Note: the PDK is modified. The flow below ran on ASAP7 with modified .lib files, in which the cells' delays, pin capacitances and power were randomly rescaled. The results are therefore not those of the original ASAP7. The other PDK files (.lef, .gds, wire RC) are unchanged.

--- config.mk ---
export PLATFORM = asap7
export DESIGN_NAME = nibble_sel_pipe_flat
export DESIGN_NICKNAME = d
export VERILOG_FILES = /design/src/rtl/nibble_sel_pipe_if.sv /design/src/rtl/nibble_sel_pipe.sv /design/src/flat_wrapper.sv
export SDC_FILE = /design/constraint.sdc
export NUM_CORES = 1
export LEC_CHECK = 0
export BC_NLDM_LIB_FILES = /design/modified/asap7sc7p5t_AO_RVT_FF_nldm_211120.lib /design/modified/asap7sc7p5t_INVBUF_RVT_FF_nldm_220122.lib /design/modified/asap7sc7p5t_OA_RVT_FF_nldm_211120.lib /design/modified/asap7sc7p5t_SIMPLE_RVT_FF_nldm_211120.lib /design/modified/asap7sc7p5t_SEQ_RVT_FF_nldm_220123.lib
export BUFFER_PORTS_ARGS = -buffer_cell BUFx2_ASAP7_75t_R
export CAP_MARGIN = 15
export CORE_UTILIZATION = 40
export CORNER = BC
export CTS_BUF_LIST = BUFx2_ASAP7_75t_R BUFx4_ASAP7_75t_R BUFx8_ASAP7_75t_R
export DETAILED_ROUTE_END_ITERATION = 10
export GPL_ROUTABILITY_DRIVEN = 0
export GPL_TIMING_DRIVEN = 0
export PLACE_DENSITY = 0.6
export SLEW_MARGIN = 20
export SYNTH_ARGS = -nofsm -noshare
export SYNTH_HDL_FRONTEND = slang
export SYNTH_SLANG_ARGS = --single-unit
--- constraint.sdc ---
# times in ps, capacitances in fF
create_clock -name CLK -period 1001 [get_ports CLK]
set_clock_uncertainty 20 [all_clocks]
set_input_delay 50.05 -clock CLK [delete_from_list [all_inputs] [get_ports CLK]]
set_output_delay 50.05 -clock CLK [all_outputs]
set_load 0.5 [all_outputs]
--- src/rtl/nibble_sel_pipe_if.sv ---
// Handshake/bus bundle for nibble_sel_pipe.
// The master drives transactions in and consumes results; the slave is the pipeline.
interface nibble_sel_pipe_if #(
    parameter int NIB_W = 4,
    parameter int N_NIB = 8,
    parameter int N_SEL = 4
);
    localparam int SEL_W = $clog2(N_NIB);
    localparam int IDX_W = $clog2(N_SEL);

    logic                     IN_VALID;
    logic                     IN_READY;
    logic [N_NIB*NIB_W-1:0]   DATA_A;
    logic [N_NIB*NIB_W-1:0]   DATA_B;
    logic [N_SEL*SEL_W-1:0]   SEL_A;
    logic [N_SEL*SEL_W-1:0]   SEL_B;
    logic [N_SEL-1:0]         SEL_AB;
    logic                     MODE;
    logic                     OUT_VALID;
    logic                     OUT_READY;
    logic [NIB_W-1:0]         DATA_OUT;
    logic [IDX_W-1:0]         OUT_IDX;

    modport master (
        output IN_VALID, DATA_A, DATA_B, SEL_A, SEL_B, SEL_AB, MODE, OUT_READY,
        input  IN_READY, OUT_VALID, DATA_OUT, OUT_IDX
    );

    modport slave (
        input  IN_VALID, DATA_A, DATA_B, SEL_A, SEL_B, SEL_AB, MODE, OUT_READY,
        output IN_READY, OUT_VALID, DATA_OUT, OUT_IDX
    );
endinterface

--- src/rtl/nibble_sel_pipe.sv ---
// nibble_sel_pipe: 2-stage max/min nibble selector with valid/ready on both sides.
// Stage 1 latches the N_SEL candidate nibbles and MODE; stage 2 reduces them through
// a compare tree (lowest slot wins ties) and registers the result.
// Optional: define NIBBLE_SEL_STATS_EN to add saturating IN_CNT/OUT_CNT transfer counters.
module nibble_sel_pipe #(
    parameter int NIB_W = 4,
    parameter int N_NIB = 8,
    parameter int N_SEL = 4
) (
    input  logic               CLK,
    input  logic               RESET,
    nibble_sel_pipe_if.slave   bus
`ifdef NIBBLE_SEL_STATS_EN
    ,
    output logic [15:0]        IN_CNT,
    output logic [15:0]        OUT_CNT
`endif
);
    localparam int SEL_W = $clog2(N_NIB);
    localparam int IDX_W = $clog2(N_SEL);
    localparam int NODES = 2 * N_SEL - 1;

    logic                 s1_valid_q;
    logic [NIB_W-1:0]     cand_q [N_SEL];
    logic [NIB_W-1:0]     cand_d [N_SEL];
    logic                 mode_q;
    logic                 out_valid_q;
    logic [NIB_W-1:0]     out_data_q;
    logic [IDX_W-1:0]     out_idx_q;

    logic                 s2_ready;
    logic                 in_ready;
    logic                 in_fire;

    // Heap-ordered reduce tree: leaves at N_SEL-1+i, root at 0. The left child always
    // covers the lower slot indices, so preferring it on equality gives lowest-slot ties.
    logic [NIB_W-1:0]     node_val [NODES];
    logic [IDX_W-1:0]     node_idx [NODES];

    assign s2_ready      = !out_valid_q || bus.OUT_READY;
    assign in_ready      = !s1_valid_q || s2_ready;
    assign in_fire       = bus.IN_VALID && in_ready;

    assign bus.IN_READY  = in_ready;
    assign bus.OUT_VALID = out_valid_q;
    assign bus.DATA_OUT  = out_data_q;
    assign bus.OUT_IDX   = out_idx_q;

    // Pick each slot's candidate nibble from A or B using that slot's own index
    always_comb begin
        for (int i = 0; i < N_SEL; i++) begin
            if (bus.SEL_AB[i])
                cand_d[i] = bus.DATA_B[int'(bus.SEL_B[i*SEL_W +: SEL_W])*NIB_W +: NIB_W];
            else
                cand_d[i] = bus.DATA_A[int'(bus.SEL_A[i*SEL_W +: SEL_W])*NIB_W +: NIB_W];
        end
    end

    // Compare/reduce tree over the stage-1 candidates
    always_comb begin
        for (int i = 0; i < N_SEL; i++) begin
            node_val[N_SEL-1+i] = cand_q[i];
            node_idx[N_SEL-1+i] = IDX_W'(i);
        end
        for (int n = N_SEL - 2; n >= 0; n--) begin
            // Right subtree (higher slots) wins only on a strict improvement
            if (mode_q ? (node_val[2*n+2] < node_val[2*n+1])
                       : (node_val[2*n+2] > node_val[2*n+1])) begin
                node_val[n] = node_val[2*n+2];
                node_idx[n] = node_idx[2*n+2];
            end else begin
                node_val[n] = node_val[2*n+1];
                node_idx[n] = node_idx[2*n+1];
            end
        end
    end

    // Pipeline registers: stage 2 advances whenever the output slot is free or draining,
    // and stage 1 refills on the same edge it empties
    always_ff @(posedge CLK) begin
        if (RESET) begin
            s1_valid_q  <= 1'b0;
            mode_q      <= 1'b0;
            out_valid_q <= 1'b0;
            out_data_q  <= '0;
            out_idx_q   <= '0;
            for (int i = 0; i < N_SEL; i++) cand_q[i] <= '0;
        end else begin
            if (s2_ready) begin
                out_valid_q <= s1_valid_q;
                if (s1_valid_q) begin
                    out_data_q <= node_val[0];
                    out_idx_q  <= node_idx[0];
                end
            end
            if (in_fire) begin
                s1_valid_q <= 1'b1;
                cand_q     <= cand_d;
                mode_q     <= bus.MODE;
            end else if (s2_ready) begin
                s1_valid_q <= 1'b0;
            end
        end
    end

`ifdef NIBBLE_SEL_STATS_EN
    logic        out_fire;
    logic [15:0] in_cnt_q;
    logic [15:0] out_cnt_q;

    assign out_fire = out_valid_q && bus.OUT_READY;
    assign IN_CNT   = in_cnt_q;
    assign OUT_CNT  = out_cnt_q;

    // Saturating transfer counters on both handshakes
    always_ff @(posedge CLK) begin
        if (RESET) begin
            in_cnt_q  <= '0;
            out_cnt_q <= '0;
        end else begin
            if (in_fire && in_cnt_q != 16'hFFFF)   in_cnt_q  <= in_cnt_q + 16'd1;
            if (out_fire && out_cnt_q != 16'hFFFF) out_cnt_q <= out_cnt_q + 16'd1;
        end
    end
`else
    // Statistics counters are not built in this configuration.
`endif
endmodule

--- src/flat_wrapper.sv ---
// flat-port wrapper written by rule: the top's interface ports become plain ports
module nibble_sel_pipe_flat 
#(
    parameter int NIB_W = 4,
    parameter int N_NIB = 8,
    parameter int N_SEL = 4
)
  (CLK, RESET, bus_IN_VALID, bus_DATA_A, bus_DATA_B, bus_SEL_A, bus_SEL_B, bus_SEL_AB, bus_MODE, bus_OUT_READY, bus_IN_READY, bus_OUT_VALID, bus_DATA_OUT, bus_OUT_IDX);
  nibble_sel_pipe_if #(.NIB_W(NIB_W), .N_NIB(N_NIB), .N_SEL(N_SEL)) bus_i ();
  input  logic CLK;
  input  logic RESET;
  input wire logic [$bits(bus_i.IN_VALID)-1:0] bus_IN_VALID;
  input wire logic [$bits(bus_i.DATA_A)-1:0] bus_DATA_A;
  input wire logic [$bits(bus_i.DATA_B)-1:0] bus_DATA_B;
  input wire logic [$bits(bus_i.SEL_A)-1:0] bus_SEL_A;
  input wire logic [$bits(bus_i.SEL_B)-1:0] bus_SEL_B;
  input wire logic [$bits(bus_i.SEL_AB)-1:0] bus_SEL_AB;
  input wire logic [$bits(bus_i.MODE)-1:0] bus_MODE;
  input wire logic [$bits(bus_i.OUT_READY)-1:0] bus_OUT_READY;
  output wire logic [$bits(bus_i.IN_READY)-1:0] bus_IN_READY;
  output wire logic [$bits(bus_i.OUT_VALID)-1:0] bus_OUT_VALID;
  output wire logic [$bits(bus_i.DATA_OUT)-1:0] bus_DATA_OUT;
  output wire logic [$bits(bus_i.OUT_IDX)-1:0] bus_OUT_IDX;
  assign bus_i.IN_VALID = bus_IN_VALID;
  assign bus_i.DATA_A = bus_DATA_A;
  assign bus_i.DATA_B = bus_DATA_B;
  assign bus_i.SEL_A = bus_SEL_A;
  assign bus_i.SEL_B = bus_SEL_B;
  assign bus_i.SEL_AB = bus_SEL_AB;
  assign bus_i.MODE = bus_MODE;
  assign bus_i.OUT_READY = bus_OUT_READY;
  assign bus_IN_READY = bus_i.IN_READY;
  assign bus_OUT_VALID = bus_i.OUT_VALID;
  assign bus_DATA_OUT = bus_i.DATA_OUT;
  assign bus_OUT_IDX = bus_i.OUT_IDX;
  nibble_sel_pipe #(.NIB_W(NIB_W), .N_NIB(N_NIB), .N_SEL(N_SEL)) u_core (.CLK(CLK), .RESET(RESET), .bus(bus_i));
endmodule
--- asap7_excerpts/config.mk ---
# Excerpt of asap7/config.mk
# A value set with ?= is a default, which the design's own settings replace.
export DONT_USE_CELLS          = *x1p*_ASAP7* *xp*_ASAP7*
export DONT_USE_CELLS          += SDF* ICG*
export IO_PLACER_H             ?= M4
export IO_PLACER_V             ?= M5
export MIN_ROUTING_LAYER       ?= M2
export MIN_CLK_ROUTING_LAYER   ?= M4
export MAX_ROUTING_LAYER       ?= M7
--- asap7_excerpts/tech.lef ---
# Excerpt of asap7/lef/asap7_tech_1x_201209.lef
LAYER M1
  TYPE ROUTING ;
  DIRECTION VERTICAL ;
  PITCH 0.036 ;
  WIDTH 0.018 ;
END M1
LAYER M2
  TYPE ROUTING ;
  DIRECTION HORIZONTAL ;
  WIDTH 0.018 ;
  PITCH 0.045 0.036 ;
END M2
LAYER M3
  TYPE ROUTING ;
  DIRECTION VERTICAL ;
  PITCH 0.036 ;
  WIDTH 0.018 ;
END M3
LAYER M4
  TYPE ROUTING ;
  DIRECTION HORIZONTAL ;
  PITCH 0.048 ;
  WIDTH 0.024 ;
END M4
LAYER M5
  TYPE ROUTING ;
  DIRECTION VERTICAL ;
  PITCH 0.048 ;
  WIDTH 0.024 ;
END M5
LAYER M6
  TYPE ROUTING ;
  DIRECTION HORIZONTAL ;
  PITCH 0.064 ;
  WIDTH 0.032 ;
END M6
LAYER M7
  TYPE ROUTING ;
  DIRECTION VERTICAL ;
  PITCH 0.064 ;
  WIDTH 0.032 ;
  TYPE ROUTING ;
  DIRECTION VERTICAL ;
END M7
# Excerpt of asap7/lef/asap7sc7p5t_28_R_1x_220121a.lef
SITE asap7sc7p5t
  CLASS CORE ;
  SIZE 0.054 BY 0.270 ;
END asap7sc7p5t
--- asap7_excerpts/setRC.tcl ---
# Excerpt of asap7/setRC.tcl
# Resistance in kohm and capacitance in fF, per um of wire. Final timing uses extracted values instead.
set_layer_rc -layer M2 -resistance 4.62311E-02 -capacitance 1.84542E-01
set_layer_rc -layer M3 -resistance 3.63251E-02 -capacitance 1.53955E-01
set_layer_rc -layer M4 -resistance 2.03083E-02 -capacitance 1.89434E-01
set_layer_rc -layer M5 -resistance 1.93005E-02 -capacitance 1.71593E-01
set_layer_rc -layer M6 -resistance 1.18619E-02 -capacitance 1.76146E-01
set_layer_rc -layer M7 -resistance 1.25311E-02 -capacitance 1.47030E-01
set_wire_rc -signal -resistance 3.23151E-02 -capacitance 1.73323E-01
set_wire_rc -clock -resistance 5.13971E-02 -capacitance 1.44549E-01
--- asap7_excerpts/modified/cells.lib ---
/* modified .lib: these are not the original PDK's values */
/* Excerpt of the modified library that the flow read. Cells: for some kinds of gate, the type with
   the most instances after synthesis of the first run. It also covers part of the worst setup path
   after synthesis of the first run. Some of that path's arcs have their delay table, with only the
   index points near the path's slews and loads. Where several tables fit an arc's edges, the
   slowest sets its delay; tables that set no delay on this path are left out. Further tables are
   examples, with their first few index points only. All files have the units and conditions of the
   first. Everything else is left out. */
/* /design/modified/asap7sc7p5t_AO_RVT_FF_nldm_211120.lib (modified) */
library (asap7sc7p5t_AO_RVT_FF_nldm_211120) {
  delay_model : table_lookup;
  capacitive_load_unit (1,ff);
  leakage_power_unit : "1pW";
  time_unit : "1ps";
  voltage_unit : "1V";
  nom_voltage : 0.77;
  lu_table_template (delay_template_7x7_x1) {
    variable_1 : input_net_transition;
    variable_2 : total_output_net_capacitance;
  }
  cell (AO21x1_ASAP7_75t_R) {
    area : 0.08748;
    leakage_power () {
      value : 115.641;
    }
    pin (Y) {
      direction : output;
      function : "(A1 * A2) + (B)";
    }
    pin (A1) {
      direction : input;
      capacitance : 0.700609;
      rise_capacitance : 0.700609;
      fall_capacitance : 0.691105;
    }
    pin (A2) {
      direction : input;
      capacitance : 0.716615;
      rise_capacitance : 0.716615;
      fall_capacitance : 0.716421;
    }
    pin (B) {
      direction : input;
      capacitance : 0.716943;
      rise_capacitance : 0.708304;
      fall_capacitance : 0.716943;
    }
  }
  cell (AO221x1_ASAP7_75t_R) {
    area : 0.1458;
    pin (Y) {
      direction : output;
      function : "(A1 * A2) + (B1 * B2) + (C)";
      timing () {
        related_pin : "C";
        timing_sense : positive_unate;
        timing_type : combinational;
        when : "(A1 * !A2 * B1 * !B2)";
        cell_fall (delay_template_7x7_x1) {
          index_1 ("20, 40, 80, 160");
          index_2 ("0.72, 1.44");
          values ( \
            "25.3407, 28.0112", \
            "29.3379, 32.0634", \
            "35.3671, 38.224", \
            "44.3091, 47.3749" \
          );
        }
      }
    }
    pin (A1) {
      direction : input;
      capacitance : 0.59257;
      rise_capacitance : 0.584074;
      fall_capacitance : 0.59257;
    }
    pin (A2) {
      direction : input;
      capacitance : 0.55394;
      rise_capacitance : 0.550726;
      fall_capacitance : 0.55394;
    }
    pin (B1) {
      direction : input;
      capacitance : 0.644592;
      rise_capacitance : 0.644576;
      fall_capacitance : 0.644592;
    }
    pin (B2) {
      direction : input;
      capacitance : 0.607472;
      rise_capacitance : 0.607472;
      fall_capacitance : 0.601737;
    }
    pin (C) {
      direction : input;
      capacitance : 0.603886;
      rise_capacitance : 0.595157;
      fall_capacitance : 0.603886;
    }
  }
}
/* /design/modified/asap7sc7p5t_INVBUF_RVT_FF_nldm_220122.lib (modified) */
library (asap7sc7p5t_INVBUF_RVT_FF_nldm_211120) {
  lu_table_template (delay_template_7x7_x1) {
    variable_1 : input_net_transition;
    variable_2 : total_output_net_capacitance;
  }
  cell (BUFx2_ASAP7_75t_R) {
    area : 0.0729;
    leakage_power () {
      value : 94.8067;
    }
    pin (Y) {
      direction : output;
      function : "A";
    }
    pin (A) {
      direction : input;
      capacitance : 0.600124;
      rise_capacitance : 0.600124;
      fall_capacitance : 0.599774;
    }
  }
  cell (BUFx6f_ASAP7_75t_R) {
    area : 0.1458;
    pin (Y) {
      direction : output;
      function : "A";
      timing () {
        related_pin : "A";
        timing_sense : positive_unate;
        timing_type : combinational;
        cell_fall (delay_template_7x7_x1) {
          index_1 ("5, 10, 20");
          index_2 ("2.88, 5.76, 11.52");
          values ( \
            "23.2076, 26.4531, 31.9071", \
            "26.5965, 29.8184, 35.3126", \
            "32.7168, 35.9886, 41.3821" \
          );
        }
      }
    }
    pin (A) {
      direction : input;
      capacitance : 1.38649;
      rise_capacitance : 1.38649;
      fall_capacitance : 1.3828;
    }
  }
  cell (INVx1_ASAP7_75t_R) {
    area : 0.04374;
    leakage_power () {
      value : 40.7702;
    }
    pin (Y) {
      direction : output;
      function : "!A";
      timing () {
        related_pin : "A";
        timing_sense : negative_unate;
        timing_type : combinational;
        cell_rise (delay_template_7x7_x1) {
          index_1 ("20, 40");
          index_2 ("0.72, 1.44, 2.88");
          values ( \
            "9.03379, 12.0168, 16.7173", \
            "12.0459, 16.0016, 22.2983" \
          );
        }
      }
    }
    pin (A) {
      direction : input;
      capacitance : 0.704227;
      rise_capacitance : 0.704188;
      fall_capacitance : 0.704227;
    }
  }
}
/* /design/modified/asap7sc7p5t_OA_RVT_FF_nldm_211120.lib (modified) */
library (asap7sc7p5t_OA_RVT_FF_nldm_211120) {
  lu_table_template (delay_template_7x7_x1) {
    variable_1 : input_net_transition;
    variable_2 : total_output_net_capacitance;
  }
  power_lut_template (power_template_7x7_x1) {
    variable_1 : input_transition_time;
    variable_2 : total_output_net_capacitance;
  }
  cell (OA211x2_ASAP7_75t_R) {
    area : 0.11664;
    leakage_power () {
      value : 134.041;
    }
    pin (Y) {
      direction : output;
      function : "(A1 * B * C) + (A2 * B * C)";
      internal_power () {
        related_pin : "C";
        when : "(!A1 * A2 * B)";
        rise_power (power_template_7x7_x1) {
          index_1 ("5, 10");
          index_2 ("1.44, 2.88, 5.76");
          values ( \
            "0.249127, 0.25564, 0.265664", \
            "0.246817, 0.253109, 0.26322" \
          );
        }
      }
    }
    pin (A1) {
      direction : input;
      capacitance : 0.557401;
      rise_capacitance : 0.552738;
      fall_capacitance : 0.557401;
    }
    pin (A2) {
      direction : input;
      capacitance : 0.587532;
      rise_capacitance : 0.587169;
      fall_capacitance : 0.587532;
    }
    pin (B) {
      direction : input;
      capacitance : 0.450128;
      rise_capacitance : 0.450128;
      fall_capacitance : 0.4432;
    }
    pin (C) {
      direction : input;
      capacitance : 0.460679;
      rise_capacitance : 0.460679;
      fall_capacitance : 0.452316;
    }
  }
  cell (OAI22x1_ASAP7_75t_R) {
    area : 0.1458;
    pin (Y) {
      direction : output;
      function : "(!A1 * !A2) + (!B1 * !B2)";
      timing () {
        related_pin : "A2";
        timing_sense : negative_unate;
        timing_type : combinational;
        when : "(!A1 * B1 * !B2)";
        cell_fall (delay_template_7x7_x1) {
          index_1 ("20, 40");
          index_2 ("0.72, 1.44");
          values ( \
            "14.9512, 17.7614", \
            "18.5301, 22.2627" \
          );
        }
      }
    }
    pin (A1) {
      direction : input;
      capacitance : 1.23357;
      rise_capacitance : 1.21673;
      fall_capacitance : 1.23357;
    }
    pin (A2) {
      direction : input;
      capacitance : 1.37525;
      rise_capacitance : 1.37525;
      fall_capacitance : 1.37426;
    }
    pin (B1) {
      direction : input;
      capacitance : 1.13752;
      rise_capacitance : 1.1361;
      fall_capacitance : 1.13752;
    }
    pin (B2) {
      direction : input;
      capacitance : 1.28674;
      rise_capacitance : 1.28674;
      fall_capacitance : 1.26979;
    }
  }
}
/* /design/modified/asap7sc7p5t_SIMPLE_RVT_FF_nldm_211120.lib (modified) */
library (asap7sc7p5t_SIMPLE_RVT_FF_nldm_250407) {
  lu_table_template (delay_template_7x7) {
    variable_1 : input_net_transition;
    variable_2 : total_output_net_capacitance;
  }
  power_lut_template (power_template_7x7) {
    variable_1 : input_transition_time;
    variable_2 : total_output_net_capacitance;
  }
  cell (AND2x2_ASAP7_75t_R) {
    area : 0.08748;
    pin (Y) {
      direction : output;
      function : "(A * B)";
      timing () {
        related_pin : "A";
        timing_sense : positive_unate;
        timing_type : combinational;
        cell_rise (delay_template_7x7) {
          index_1 ("5, 10, 20, 40");
          index_2 ("2.88, 5.76");
          values ( \
            "28.1588, 35.2602", \
            "29.7596, 36.8516", \
            "32.6453, 39.7584", \
            "36.846, 44.0853" \
          );
        }
      }
    }
    pin (A) {
      direction : input;
      capacitance : 0.695598;
      rise_capacitance : 0.695598;
      fall_capacitance : 0.68171;
    }
    pin (B) {
      direction : input;
      capacitance : 0.709724;
      rise_capacitance : 0.708651;
      fall_capacitance : 0.709724;
    }
  }
  cell (AND3x1_ASAP7_75t_R) {
    area : 0.08748;
    cell_leakage_power : 61.2582;
    leakage_power () {
      value : 61.2582;
    }
    pin (Y) {
      direction : output;
      function : "(A * B * C)";
    }
    pin (A) {
      direction : input;
      capacitance : 0.803586;
      rise_capacitance : 0.802479;
      fall_capacitance : 0.803586;
    }
    pin (B) {
      direction : input;
      capacitance : 0.75331;
      rise_capacitance : 0.75331;
      fall_capacitance : 0.739569;
    }
    pin (C) {
      direction : input;
      capacitance : 0.793863;
      rise_capacitance : 0.793863;
      fall_capacitance : 0.779178;
    }
  }
  cell (MAJx2_ASAP7_75t_R) {
    area : 0.13122;
    cell_leakage_power : 201.222;
    leakage_power () {
      value : 201.222;
    }
    pin (Y) {
      direction : output;
      function : "(A * B) + (A * C) + (B * C)";
      timing () {
        related_pin : "A";
        timing_sense : positive_unate;
        timing_type : combinational;
        cell_rise (delay_template_7x7) {
          index_1 ("5, 10, 20");
          index_2 ("1.44, 2.88, 5.76");
          values ( \
            "29.6401, 34.2258, 42.0706", \
            "32.2161, 36.7948, 44.6205", \
            "37.312, 41.877, 49.6844" \
          );
        }
      }
    }
    pin (A) {
      direction : input;
      capacitance : 0.732699;
      rise_capacitance : 0.732699;
      fall_capacitance : 0.732359;
    }
    pin (B) {
      direction : input;
      capacitance : 1.38828;
      rise_capacitance : 1.37601;
      fall_capacitance : 1.38828;
    }
    pin (C) {
      direction : input;
      capacitance : 1.19554;
      rise_capacitance : 1.19271;
      fall_capacitance : 1.19554;
    }
  }
  cell (NAND2x1_ASAP7_75t_R) {
    area : 0.08748;
    cell_leakage_power : 137.283;
    leakage_power () {
      value : 137.283;
    }
    pin (Y) {
      direction : output;
      function : "(!A) + (!B)";
      internal_power () {
        related_pin : "B";
        rise_power (power_template_7x7) {
          index_1 ("5, 10, 20");
          index_2 ("0.72, 1.44, 2.88");
          values ( \
            "0.271942, 0.29732, 0.320541", \
            "0.248027, 0.270045, 0.295656", \
            "0.239572, 0.252744, 0.270416" \
          );
        }
      }
    }
    pin (A) {
      direction : input;
      capacitance : 1.0574;
      rise_capacitance : 1.0574;
      fall_capacitance : 1.0244;
    }
    pin (B) {
      direction : input;
      capacitance : 1.05894;
      rise_capacitance : 1.05736;
      fall_capacitance : 1.05894;
    }
  }
  cell (NAND2x2_ASAP7_75t_R) {
    area : 0.1458;
    pin (Y) {
      direction : output;
      function : "(!A) + (!B)";
      timing () {
        related_pin : "B";
        timing_sense : negative_unate;
        timing_type : combinational;
        cell_rise (delay_template_7x7) {
          index_1 ("10, 20");
          index_2 ("2.88, 5.76");
          values ( \
            "17.975, 25.1522", \
            "23.207, 31.1782" \
          );
        }
      }
    }
    pin (A) {
      direction : input;
      capacitance : 2.05711;
      rise_capacitance : 2.05711;
      fall_capacitance : 1.99547;
    }
    pin (B) {
      direction : input;
      capacitance : 2.17732;
      rise_capacitance : 2.17359;
      fall_capacitance : 2.17732;
    }
  }
  cell (NOR2x1_ASAP7_75t_R) {
    area : 0.08748;
    cell_leakage_power : 77.0665;
    leakage_power () {
      value : 77.0665;
    }
    pin (Y) {
      direction : output;
      function : "(!A * !B)";
    }
    pin (A) {
      direction : input;
      capacitance : 1.04586;
      rise_capacitance : 1.01064;
      fall_capacitance : 1.04586;
    }
    pin (B) {
      direction : input;
      capacitance : 1.06002;
      rise_capacitance : 1.06002;
      fall_capacitance : 1.05814;
    }
  }
  cell (NOR3x1_ASAP7_75t_R) {
    area : 0.16038;
    pin (Y) {
      direction : output;
      function : "(!A * !B * !C)";
      timing () {
        related_pin : "B";
        timing_sense : negative_unate;
        timing_type : combinational;
        cell_fall (delay_template_7x7) {
          index_1 ("10, 20, 40");
          index_2 ("2.88, 5.76, 11.52");
          values ( \
            "27.1769, 39.4231, 63.5418", \
            "32.7046, 45.0033, 69.2209", \
            "42.0677, 56.2171, 80.7138" \
          );
        }
      }
    }
    pin (A) {
      direction : input;
      capacitance : 1.37782;
      rise_capacitance : 1.37782;
      fall_capacitance : 1.3733;
    }
    pin (B) {
      direction : input;
      capacitance : 1.34063;
      rise_capacitance : 1.29333;
      fall_capacitance : 1.34063;
    }
    pin (C) {
      direction : input;
      capacitance : 1.30291;
      rise_capacitance : 1.25047;
      fall_capacitance : 1.30291;
    }
  }
  cell (OR3x1_ASAP7_75t_R) {
    area : 0.08748;
    cell_leakage_power : 133.236;
    leakage_power () {
      value : 133.236;
    }
    pin (Y) {
      direction : output;
      function : "(A) + (B) + (C)";
    }
    pin (A) {
      direction : input;
      capacitance : 0.588326;
      rise_capacitance : 0.588326;
      fall_capacitance : 0.58722;
    }
    pin (B) {
      direction : input;
      capacitance : 0.551868;
      rise_capacitance : 0.541314;
      fall_capacitance : 0.551868;
    }
    pin (C) {
      direction : input;
      capacitance : 0.581641;
      rise_capacitance : 0.569847;
      fall_capacitance : 0.581641;
    }
  }
  cell (OR4x1_ASAP7_75t_R) {
    area : 0.10206;
    pin (Y) {
      direction : output;
      function : "(A) + (B) + (C) + (D)";
      timing () {
        related_pin : "D";
        timing_sense : positive_unate;
        timing_type : combinational;
        cell_fall (delay_template_7x7) {
          index_1 ("5, 10");
          index_2 ("0.72, 1.44");
          values ( \
            "30.5729, 34.0261", \
            "31.5269, 34.9776" \
          );
        }
      }
    }
    pin (A) {
      direction : input;
      capacitance : 0.591237;
      rise_capacitance : 0.591237;
      fall_capacitance : 0.589842;
    }
    pin (B) {
      direction : input;
      capacitance : 0.552281;
      rise_capacitance : 0.54193;
      fall_capacitance : 0.552281;
    }
    pin (C) {
      direction : input;
      capacitance : 0.551101;
      rise_capacitance : 0.539699;
      fall_capacitance : 0.551101;
    }
    pin (D) {
      direction : input;
      capacitance : 0.567399;
      rise_capacitance : 0.555003;
      fall_capacitance : 0.567399;
    }
  }
  cell (XNOR2x2_ASAP7_75t_R) {
    area : 0.16038;
    cell_leakage_power : 192.956;
    leakage_power () {
      value : 192.956;
    }
    pin (Y) {
      direction : output;
      function : "(A * B) + (!A * !B)";
      timing () {
        related_pin : "A";
        timing_sense : non_unate;
        timing_type : combinational;
        cell_rise (delay_template_7x7) {
          index_1 ("5, 10, 20");
          index_2 ("1.44, 2.88, 5.76");
          values ( \
            "36.7015, 40.7148, 47.9201", \
            "38.7465, 42.7694, 49.9675", \
            "42.3258, 46.3436, 53.5602" \
          );
        }
      }
    }
    pin (A) {
      direction : input;
      capacitance : 1.0606;
      rise_capacitance : 1.05431;
      fall_capacitance : 1.0606;
    }
    pin (B) {
      direction : input;
      capacitance : 0.994053;
      rise_capacitance : 0.994053;
      fall_capacitance : 0.899853;
    }
  }
}
/* /design/modified/asap7sc7p5t_SEQ_RVT_FF_nldm_220123.lib (modified) */
library (asap7sc7p5t_SEQ_RVT_FF_nldm_220123) {
  lu_table_template (delay_template_7x7) {
    variable_1 : input_net_transition;
    variable_2 : total_output_net_capacitance;
  }
  power_lut_template (passive_power_template_7x1) {
    variable_1 : input_transition_time;
  }
  cell (DFFHQNx1_ASAP7_75t_R) {
    area : 0.2916;
    leakage_power () {
      value : 263.721;
    }
    pin (QN) {
      direction : output;
      function : "IQN";
      timing () {
        related_pin : "CLK";
        timing_sense : non_unate;
        timing_type : rising_edge;
        cell_fall (delay_template_7x7) {
          index_1 ("5, 10");
          index_2 ("2.88, 5.76, 11.52");
          values ( \
            "43.2281, 52.4425, 67.8112", \
            "44.8188, 54.0322, 69.3856" \
          );
        }
      }
    }
    pin (CLK) {
      direction : input;
      capacitance : 0.480249;
      rise_capacitance : 0.476053;
      fall_capacitance : 0.480249;
      internal_power () {
        when : "(!D * !QN)";
        fall_power (passive_power_template_7x1) {
          index_1 ("5, 10");
          values ( \
            "0.532855, 0.528554" \
          );
        }
      }
    }
    pin (D) {
      direction : input;
      capacitance : 0.571642;
      rise_capacitance : 0.571642;
      fall_capacitance : 0.569716;
    }
    ff (IQN,IQNN) {
      clocked_on : "CLK";
      next_state : "!D";
    }
  }
}
Results with the modified .lib:
* After elaboration in Yosys (flattened, before gate mapping)
Index checks and enable logic that the tools add are counted.
Operators by class: magnitude comparators 6, muxes and demuxes 15, divide/modulo/power cells 0, add/subtract/negate cells 0, bitwise gates (word level) 0, $mul 0, equal/unequal tests 0, shift-type cells 8, reductions and logical operators 7
Operators by type and width (number):
- 32-bit by 6-bit variable part select with 4-bit output | 8
- 4-bit two-way mux | 7
- 4-bit > comparator | 3
- 4-bit < comparator | 3
- 1-bit two-way mux | 7
- 1-bit logical NOT | 2
- 1-bit logical OR | 2
- 2-bit two-way mux | 1
- 2-bit AND reduction | 1
- 2-bit nonzero test | 1
- 1-bit logical AND | 1
Word-level totals: latch bits 0, bits in read-only memories 0, RAM bits 0, output and inout bits 8, bits in registers 25, memories 0

* Depth between registers and ports, before layout
Gate-level depths: netlist of the first run.
depth after elaboration 6, mapped depth 13, mapped depth without buffers 10

* Least setup slack after synthesis of the first run
Ideal clock, no wire load.
path type register to register, start register u_core.cand_q[15] (netlist bit), end register u_core.out_idx_q[0], in the netlist u_core.bus.OUT_IDX[0], period minus slack after synthesis 432.3 ps, slack 568.7 ps, library setup time 15.5 ps, arrival time 396.8 ps, data required time 965.5 ps, stages on the path, launching flop included 13, path through DFFHQNx1 -> INVx1 -> AND2x2 -> NOR3x1 -> AO221x1 -> BUFx6f -> AOI22x1 -> OAI22x1 -> AO22x1 -> OR4x1 -> BUFx6f -> NAND2x2 -> OA211x2
On the way: longest elaborated chain between the ends 6, elaborated cells on any way between the ends 9
RTL lines:
- start: declaration | line nibble_sel_pipe.sv:24 | logic [NIB_W-1:0] cand_q [N_SEL];
- start signal: assignment | line nibble_sel_pipe.sv:98 | cand_q <= cand_d;
- 4-bit > comparator or 4-bit < comparator (tied branches) | line nibble_sel_pipe.sv:68, nibble_sel_pipe.sv:67
- 1-bit two-way mux | line nibble_sel_pipe.sv:67 | if (mode_q ? (node_val[2*n+2] < node_val[2*n+1])
- 4-bit two-way mux | line nibble_sel_pipe.sv:67
- 4-bit > comparator or 4-bit < comparator (tied branches) | line nibble_sel_pipe.sv:68, nibble_sel_pipe.sv:67
- 1-bit two-way mux | line nibble_sel_pipe.sv:67
- 2-bit two-way mux (*) | line nibble_sel_pipe.sv:67
- end signal: assignment | line nibble_sel_pipe.sv:93 | out_idx_q <= node_idx[0];
- end: declaration | line nibble_sel_pipe.sv:29 | logic [IDX_W-1:0] out_idx_q;
Mark *: on every way between the ends. The rest lies on a longest branch, timed or not. A chain may end at the register's enable or synchronous reset.

* Worst setup path after layout of the first run
Same ends and word-level chain as after synthesis.

* Cells and area after synthesis of the first run, for the excerpt's cell types
Cells by type:
- OA211x2 | number 151, area 17.613 um2
- NAND2x1 | number 123, area 10.760 um2
- INVx1 | number 79, area 3.455 um2
- OR3x1 | number 48, area 4.199 um2
- AO21x1 | number 32, area 2.799 um2
- BUFx2 | number 31, area 2.260 um2
- DFFHQNx1 | number 25, area 7.290 um2
- AND3x1 | number 21, area 1.837 um2
- NOR2x1 | number 20, area 1.750 um2
- AND2x2 | number 5, area 0.437 um2
- AO221x1 | number 4, area 0.583 um2
- XNOR2x2 | number 3, area 0.481 um2
- BUFx6f | number 3, area 0.437 um2
- NAND2x2 | number 2, area 0.292 um2
- NOR3x1 | number 1, area 0.160 um2
- OAI22x1 | number 1, area 0.146 um2
- MAJx2 | number 1, area 0.131 um2
- OR4x1 | number 1, area 0.102 um2
- types not in the excerpt (17) | number 77, area 9.594 um2
- all cells | number 628, area 64.327 um2

* Cell delays on the worst setup path before layout of the first run
Ideal clock, no wire load.
Start of the path: path type register to register, clock arrival at the launching flip-flop 0.0 ps
Arc by arc:
- DFFHQNx1 | timing arc CLK->QN, edges rise->fall, input transition 0.0 ps, output load 5.57 fF, arc delay 50.3 ps
- INVx1 | timing arc A->Y, edges fall->rise, input transition 38.8 ps, output load 1.25 fF, arc delay 14.7 ps
- AND2x2 | timing arc A->Y, edges rise->rise, input transition 17.8 ps, output load 3.01 fF, arc delay 32.3 ps
- NOR3x1 | timing arc B->Y, edges rise->fall, input transition 22.4 ps, output load 3.78 fF, arc delay 37.7 ps
- AO221x1 | timing arc C->Y, edges fall->fall, input transition 53.8 ps, output load 1.38 fF, arc delay 34.0 ps
- BUFx6f | timing arc A->Y, edges fall->fall, input transition 13.4 ps, output load 5.55 fF, arc delay 31.7 ps
- AOI22x1 | timing arc A2->Y, edges fall->rise, input transition 16.4 ps, output load 4.40 fF, arc delay 22.3 ps
- OAI22x1 | timing arc A2->Y, edges rise->fall, input transition 37.1 ps, output load 0.49 fF, arc delay 16.9 ps
- AO22x1 | timing arc B1->Y, edges fall->fall, input transition 19.6 ps, output load 0.57 fF, arc delay 22.7 ps
- OR4x1 | timing arc D->Y, edges fall->fall, input transition 8.1 ps, output load 1.38 fF, arc delay 34.3 ps
- BUFx6f | timing arc A->Y, edges fall->fall, input transition 16.4 ps, output load 6.57 fF, arc delay 34.5 ps
- NAND2x2 | timing arc B->Y, edges fall->rise, input transition 18.3 ps, output load 4.65 fF, arc delay 27.2 ps
- OA211x2 | timing arc A1->Y, edges rise->rise, input transition 42.2 ps, output load 0.57 fF, arc delay 38.3 ps
End of the path: arrival time 396.8 ps, data required time 965.5 ps, slack 568.7 ps

Results with the modified .lib:
==> run summary, run 1 <==
The run finished with clean final reports. The run gives 1 as the H-tree depth. Global routing consumed, over all layers together, 10.65% of the routing resources.

Setup repair after global routing left no endpoint under its margin. For the cell area after synthesis, the log shows 64.33 µm². Setup violations remaining at the end of the flow were counted as 0.

The logs give 725 for the post-synthesis net count and 949.7 µV for the peak ir drop on the vdd network. The slowest stage of the critical path is the DFFHQNx1 cell. The static leakage is 0.06756 µW, and the number of vias after detailed routing is 6552. Number of nets in the finished design: 839. The run gives 5994 as the via count of the first global-routing pass. At the later pin of the worst-skew pair, clock insertion delay measures 85 ps. STA classifies the critical path endpoint as a flip-flop. The kind of path behind the tightest hold check is primary input to flip-flop.

For this run the aggregate overflow at the end of global routing stands at 0. Dividing total power by cell area gives a power density of 2525 nW/µm². For this run, the top clock speed supported by timing is 2.185 GHz.

Sorting the synthesized cells by area gives the leading types as OA211x2 27%, NAND2x1 17%, DFFHQNx1 11%, OR3x1 6.5%, INVx1 5.4%. For this run, global-route usage on M3 was measured as 22.19%. At the pin with the least slew margin, the transition time is 112.4 ps.

The tools report the iteration count of the initial detailed-routing pass as 4. The synthesis-to-layout area growth came out at 17.09%. Clock-pin slew was measured on the worst setup and hold paths at 39 ps. The buffer cell driving the clock tree root was BUFx4. The worst path required time was 1056 ps.

The signal on the critical path passes through INVx1 -> AND2x2 -> NOR3x1 -> AO221x1 -> BUFx6f -> AOI22x1 -> OAI22x1 -> AO22x1 -> OR4x1 -> BUFx6f -> NAND2x2 -> OA211x2. After synthesis the netlist holds a flip-flop and latch count of 25. In this run the remaining antenna-violating nets after routing total 0. The count of unique library cells instantiated by Yosys is 35, and the largest fanout on the critical path is 7. The most prevalent standard cell on the critical path was BUFx6f. The number of gates resized after CTS was 0. The total area inside the core boundary comes to 156.9 µm². Measured along the x axis, the die boundary spans 14.68 µm.

Summing all multi-input logic gate instances after layout gives 50.80 µm². The routing usage on M4 is 1.880%. The detailed-route wire length per cell was 2.328 µm.

The tree built by TritonCTS fans out to 25 sinks. The run gives 105 as the I/O pin count. TritonCTS built the clock tree.

The floorplan has 46 rows. The floorplan die height is 14.68 µm, and the share of synthesized area occupied by flip-flops and latches is 11.33%. The layer carrying the most global-route usage is M2. The post-detailed-route via-to-cell ratio is 7.866. The overall die area is 215.5 µm², and the number of buffer cells added on primary ports is 104. Broken down by cell family, the worst path's largest delay share belongs to compound AO/OA/AOI/OAI gates. After the first detailed-routing iteration, the DRC count stood at 192. Type of the setup path with the least slack: flip-flop to flip-flop.

The area share of the largest cell type after synthesis works out to 27.38%. The final total negative setup slack was 0 ps. Entering global routing, the biggest net connects 15 pins.

Clock tree synthesis inserted a total of 3 buffers. On the worst path, the slowest cell contributes a delay of 62 ps. OA211x2 takes more of the synthesized area than any other cell. The worst-case clock buffer depth is 2, and the number of warnings reported in the yosys synthesis log is 1. The final worst hold slack is 4.240 ps, and the worst path arrival time is 512 ps.

The first global-routing pass estimated 2948 µm of wire. Registers take 7.290 µm². For this block, the routed nets add up to 1939 µm of wire. The layout has 923 filler cells. The tools report the HPWL after detailed placement as 1595 µm. The worst setup path is launched from a flip-flop. The number of buffer and inverter instances along the worst setup path works out to 3. Synthesis produced 628 cells. For this configuration, the core starts out at a cell density of 40.99%. Count of pins over their slew limit: 0. The final routed DRC violation total was 0; the number of max-cap violations was 0. The time the worst path needs with I/O delays and setup works out to 457.6 ps. The number of antenna diodes in the final layout is 0. The final standard cell utilization of the core is 47.99%, and the share of post-route cells with drive strength above 1 is 45.21%. Measured against its own limit, the worst slew margin works out to 64.88%.

The final critical path takes up 45.71% of the cycle. The mean cell area of the mapped netlist is 0.1024 µm², and the M2 demand-to-capacity share in global routing is 23.96%. The tools report the number of endpoints with negative hold slack in the final report as 0.
-- cells by family after synthesis --
logic type | synth area share [%]
simple gates | 31.55
compound gates | 45.67
xor+xnor | 1.541
fa+ha+maj | 0.2040
buf+inv | 9.701
flops | 11.33
-- routing by layer --
| layer | wire length (µm) | share of wire, % |
|---|---|---|
| M3 | 937 | 48 |
| M6 | 0 | 0 |
| M7 | 0 | 0 |
| M2 | 672 | 35 |
| M5 | 102 | 5.3 |
| M4 | 226 | 12 |
-- power by group --
part | leakage, µW | internal (µW) | switching [µW] | total, µW
Clock | 0.000290 | 7.88 | 12.0 | 19.9
Combinational | 0.0603 | 64.2 | 71.6 | 136
Sequential | 0.00702 | 31.0 | 3.53 | 34.5
Total | 0.0676 | 103 | 87.1 | 190
-- state kept, by name, summed over array words and instances (netlist names) --
register              cells
u_core.bus.DATA_OUT       4
u_core.bus.OUT_IDX        2
u_core.bus.OUT_VALID      1
u_core.cand_q            16
u_core.mode_q             1
u_core.s1_valid_q         1
-- cells in the final DEF (no fill, tap or decap), types with 2 or more instances in the layout --
| master | instances |
|---|---|
| AND2x2 | 5 |
| AND3x1 | 21 |
| AND4x1 | 4 |
| AO21x1 | 32 |
| AO221x1 | 4 |
| AO22x1 | 5 |
| AO32x1 | 3 |
| AOI211x1 | 7 |
| AOI21x1 | 3 |
| AOI22x1 | 6 |
| BUFx2 | 140 |
| BUFx4 | 3 |
| BUFx6f | 3 |
| DFFHQNx1 | 25 |
| INVx1 | 79 |
| NAND2x1 | 123 |
| NAND2x2 | 2 |
| NOR2x1 | 20 |
| OA211x2 | 151 |
| OA21x2 | 16 |
| OA22x2 | 2 |
| OAI21x1 | 20 |
| OR2x2 | 4 |
| OR3x1 | 48 |
| XNOR2x2 | 3 |
-- path summary, 6_finish.rpt --
path / slack [ps] / end / startpoint / cells after the start
max reg2reg: 543 / u_core.bus.OUT_IDX[0]$_SDFFE_PP0P_ / u_core.cand_q[15]$_SDFFE_PP0P_ / 12
min reg2reg: 31 / u_core.bus.DATA_OUT[1]$_SDFFE_PP0P_ / u_core.bus.DATA_OUT[1]$_SDFFE_PP0P_ / 2
max: 543 / u_core.bus.OUT_IDX[0]$_SDFFE_PP0P_ / u_core.cand_q[15]$_SDFFE_PP0P_ / 12
min: 4 / u_core.s1_valid_q$_SDFFE_PP0P_ / bus_IN_VALID / 4
-- through the flow --
stage / cell area (µm²) / power (µW) / setup WS [ps] / instances
finish: 75.32 / 190.2 / 543.4 / 833
global placement: 74.59 / 168.8 / 552.2 / 824
floorplan: 64.33 / 141.4 / 568.7 / 628
global route: 75.32 / 197.0 / 529.7 / 833
CTS: 75.32 / 189.6 / 543.5 / 833
detailed placement: 74.59 / 170.2 / 549.4 / 824
-- cell usage after synthesis --
cell and instances:
AND2x2 5, AND3x1 21, AND4x1 4, AO21x1 32
AO21x2 1, AO221x1 4, AO22x1 5, AO32x1 3
AOI211x1 7, AOI21x1 3, AOI221x1 1, AOI22x1 6
BUFx2 31, BUFx3 1, BUFx6f 3, DFFHQNx1 25
INVx1 79, MAJx2 1, NAND2x1 123, NAND2x2 2
NOR2x1 20, NOR3x1 1, OA211x2 151, OA21x2 16
OA22x2 2, OA31x2 1, OAI21x1 20, OAI22x1 1
OR2x2 4, OR3x1 48, OR4x1 1, XNOR2x1 1
XNOR2x2 3, XOR2x1 1, XOR2x2 1
-- cell type report --
class | count | area share, %
inverter | 79 | 4.588
clock buffer | 3 | 0.4065
multi-input combinational | 489 | 67.44
timing repair buffer | 109 | 10.55
tap | 92 | 3.562
buffer | 35 | 3.697
clock inverter | 1 | 0.07743
sequential | 25 | 9.679
-- tightest hold or removal path, cell delays in order --
cell     delay, ps
BUFx2           28
INVx1           11
AOI21x1          8
BUFx2           26
-- what timing repair did --
item,4_1_cts,5_1_grt
hold buffers,5,0
setup buffers,0,0
hold endpoints to repair,7,0
Note: power is estimated with default switching activity, not from simulation.
==> inputs of run 2 (changes only) <==
==> constraint.sdc (replaced) <==
# times in ps, capacitances in fF
create_clock -name CLK -period 465 [get_ports CLK]
set_clock_uncertainty 20 [all_clocks]
set_input_delay 23.25 -clock CLK [delete_from_list [all_inputs] [get_ports CLK]]
set_output_delay 23.25 -clock CLK [all_outputs]
set_load 0.5 [all_outputs]
Results with the modified .lib:
==> run 2 against run 1 <==
Net effect: total power rose by 120%; worst setup slack got worse by 530 ps; fmax rose by 1.1%; sequential cell count did not move; highest routed layer unchanged.
==> run summary, run 2 (synthesized netlist as in run 1, its figures left out) <==
The run gives 15 (unchanged) as the pin count of the biggest net entering global routing. The run gives 0.06787 µW (was 0.06756 µW) as the static leakage. The time the worst path needs with I/O delays and setup is 452.7 ps (was 457.6 ps), and the worst path arrival time is 507 ps (was 512 ps). The H-tree depth was 1 (unchanged).

Number of cells on the worst hold path: 4 (unchanged). TritonCTS built the clock tree. The count of pins over their slew limit was 0 (unchanged).

The number of sinks on the clock net is 25 (unchanged). The width of the die was 14.68 µm (unchanged); the overall die area was 215.5 µm² (unchanged). For the final total negative setup slack, the log shows 0 ps (unchanged). The type of the setup path with the least slack is flip-flop to flip-flop (unchanged). The multi-input gate area in the final layout was 50.93 µm² (was 50.80 µm²); the share of the clock period used by the worst path was 97.35% (was 45.71%). The I/O pin count came out at 105 (unchanged). The run gives 0 (unchanged) as the number of antenna cells inserted. The flip-flop count of the largest register, all copies and words added was 16 (unchanged). The number of max-cap violations is 0 (unchanged), and the post-placement worst setup slack is 13.39 ps (was 549.4 ps). The timing-limited maximum frequency is 2.209 GHz (was 2.185 GHz).

The largest fanout on the critical path is 7 (unchanged), and the worst reg-to-reg path cell count is 12 (unchanged). Routing usage on M4: 1.898% (was 1.880%). The tools report the number of setup violations in the final report as 0 (unchanged). For the global-route wire length before repair, the log shows 2956 µm (was 2948 µm). Setup repair after global routing left no endpoint under its margin.

Commonest cells after routing, fill and taps aside: 151 x OA211x2, 146 x BUFx2, 123 x NAND2x1 (was 151 x OA211x2, 140 x BUFx2, 123 x NAND2x1). The final worst hold slack came out at 1.331 ps (was 4.240 ps). The logs give 7.305 µm² (was 7.290 µm²) for the sequential cell area in the final layout and 2044 µV (was 949.7 µV) for the peak ir drop on the vdd network.

The run gives 0 (unchanged) as the number of antenna-violating nets in the routed design. The clock transition at the registers of the reported paths is 40 ps (was 39 ps). The slew at the pin closest to its max-slew limit is 112.1 ps (was 112.4 ps). The core outline area came out at 156.9 µm² (unchanged).

For the total routing usage reported by global routing, the log shows 10.68% (was 10.65%). The number of buffers created by CTS was 3 (unchanged). The logs give 64.96% (was 64.88%) for the worst slew slack as a fraction of its limit and 844 (was 839) for the number of nets in the finished design. The tools report the startpoint class of the critical path as a flip-flop (unchanged). The post-detailed-route via-to-cell ratio was 7.822 (was 7.866).

The length of routed wiring on M2 was 676 µm (was 672 µm); the M3 usage was 22.32% (was 22.19%). The worst path required time is 519 ps (was 1056 ps), and the total detailed-routing wirelength is 1940 µm (was 1939 µm). The M3 wire length was 943 µm (was 937 µm). The via count of the first global-routing pass is 6022 (was 5994). Buffer cell driving the clock tree root: BUFx4 (unchanged).

The final instance area came out at 75.82 µm² (was 75.32 µm²). The final routed DRC violation total was 0 (unchanged); the placement-stage cell area was 74.59 µm² (unchanged). Count of routing violations after the opening detailed-route iteration: 164 (was 192). Kind of end point of the critical path: a flip-flop (unchanged). Total power divided by cell area: 5420 nW/µm² (was 2525 nW/µm²).

The floorplan die height is 14.68 µm (unchanged), and the final standard cell utilization of the core is 48.31% (was 47.99%). The tools report the sum of M4 wire segment lengths after detailed routing as 221 µm (was 226 µm). The tools report the worst-case clock buffer depth as 2 (unchanged). Layer carrying the most global-route usage: M2 (unchanged). The tools report the number of vias after detailed routing as 6555 (was 6552). The run gives 0 (unchanged) as the total congestion overflow after global routing. The number of cell rows was 46 (unchanged); the clock latency reported for the late side of the worst-skew pair was 85 ps (about the same).

The tools report the number of buffers inserted by post-CTS setup repair as 0 (unchanged). The initial cell density of the core was 40.99% (unchanged). The share of post-route cells with drive strength above 1 came out at 45.84% (was 45.21%). Synthesis-to-layout area growth: 17.86% (was 17.09%). Register name with the most flops: u_core.cand_q (unchanged).

Iteration count of the initial detailed-routing pass: 4 (unchanged). The HPWL after detailed placement came out at 1595 µm (unchanged). The flow ran to the end, and the final reports show no timing, DRC or antenna violations. The number of endpoints with negative hold slack in the final report was 0 (unchanged); the number of filler instances in the final layout was 923 (unchanged). Kind of path behind the tightest hold check: primary input to flip-flop (unchanged).

The detailed-route wire length per cell works out to 2.315 µm (was 2.328 µm). The final worst setup slack was 12.32 ps (was 543.4 ps). The leading cell type in the layout, fill and taps excluded is OA211x2 (unchanged). M2 demand-to-capacity share in global routing: 23.94% (was 23.96%). The number of buffer cells added on primary ports came out at 104 (unchanged).
run 2: routing by layer:
metal / vias to the layer above / share of wire [%]
M7: - / 0
M6: 0 / 0
M5: 0 / 5.1
M4: 81 / 11
M3: 497 / 49
M2: 3453 / 35
M1: 2524 / -
run 2: final timing paths:
check	start	slack, ps	endpoint
setup / recovery	u_core.cand_q[15]$_SDFFE_PP0P_	12	u_core.bus.OUT_IDX[0]$_SDFFE_PP0P_
hold / removal	bus_SEL_AB[2]	1	u_core.cand_q[7]$_SDFFE_PP0P_
setup reg to reg	u_core.cand_q[15]$_SDFFE_PP0P_	12	u_core.bus.OUT_IDX[0]$_SDFFE_PP0P_
hold reg to reg	u_core.bus.DATA_OUT[1]$_SDFFE_PP0P_	31	u_core.bus.DATA_OUT[1]$_SDFFE_PP0P_
run 2: layout make-up:
| cell class | count | share of cell area, % |
|---|---|---|
| tap | 92 | 3.538 |
| clock buffer | 3 | 0.4038 |
| multi-input combinational | 489 | 67.17 |
| buffer | 34 | 3.558 |
| clock inverter | 1 | 0.07692 |
| timing repair buffer | 115 | 11.06 |
| inverter | 79 | 4.558 |
| sequential | 25 | 9.635 |
run 2: per-stage QoR:
step	total power, µW	std cells
CTS	409.3	839
global placement	363.3	824
global route	425.5	838
detailed placement	366.3	824
finish	411.0	838
floorplan	304.3	628
run 2: report_power, final:
part	internal, µW	switching (µW)	total (µW)
Sequential	66.7	8.49	75.2
Clock	17.0	25.7	42.7
Combinational	139	154	293
Total	223	188	411
run 2: timing repair:
action / CTS / global route
setup endpoints to repair: 0 / 1
gates resized for setup: 0 / 2
hold buffers: 11 / 0
endpoints found under the hold margin: 9 / 0
run 2: critical path, stage by stage, from the launching register on:
cell      delay [ps]
DFFHQNx2          62
XOR2x1            39
AO21x1            20
OR3x1             33
AO221x1           28
BUFx6f            32
AOI22x1           24
OAI22x1           18
AO22x1            24
OR4x1             35
BUFx6f            35
NAND2x2           29
OA211x2           40
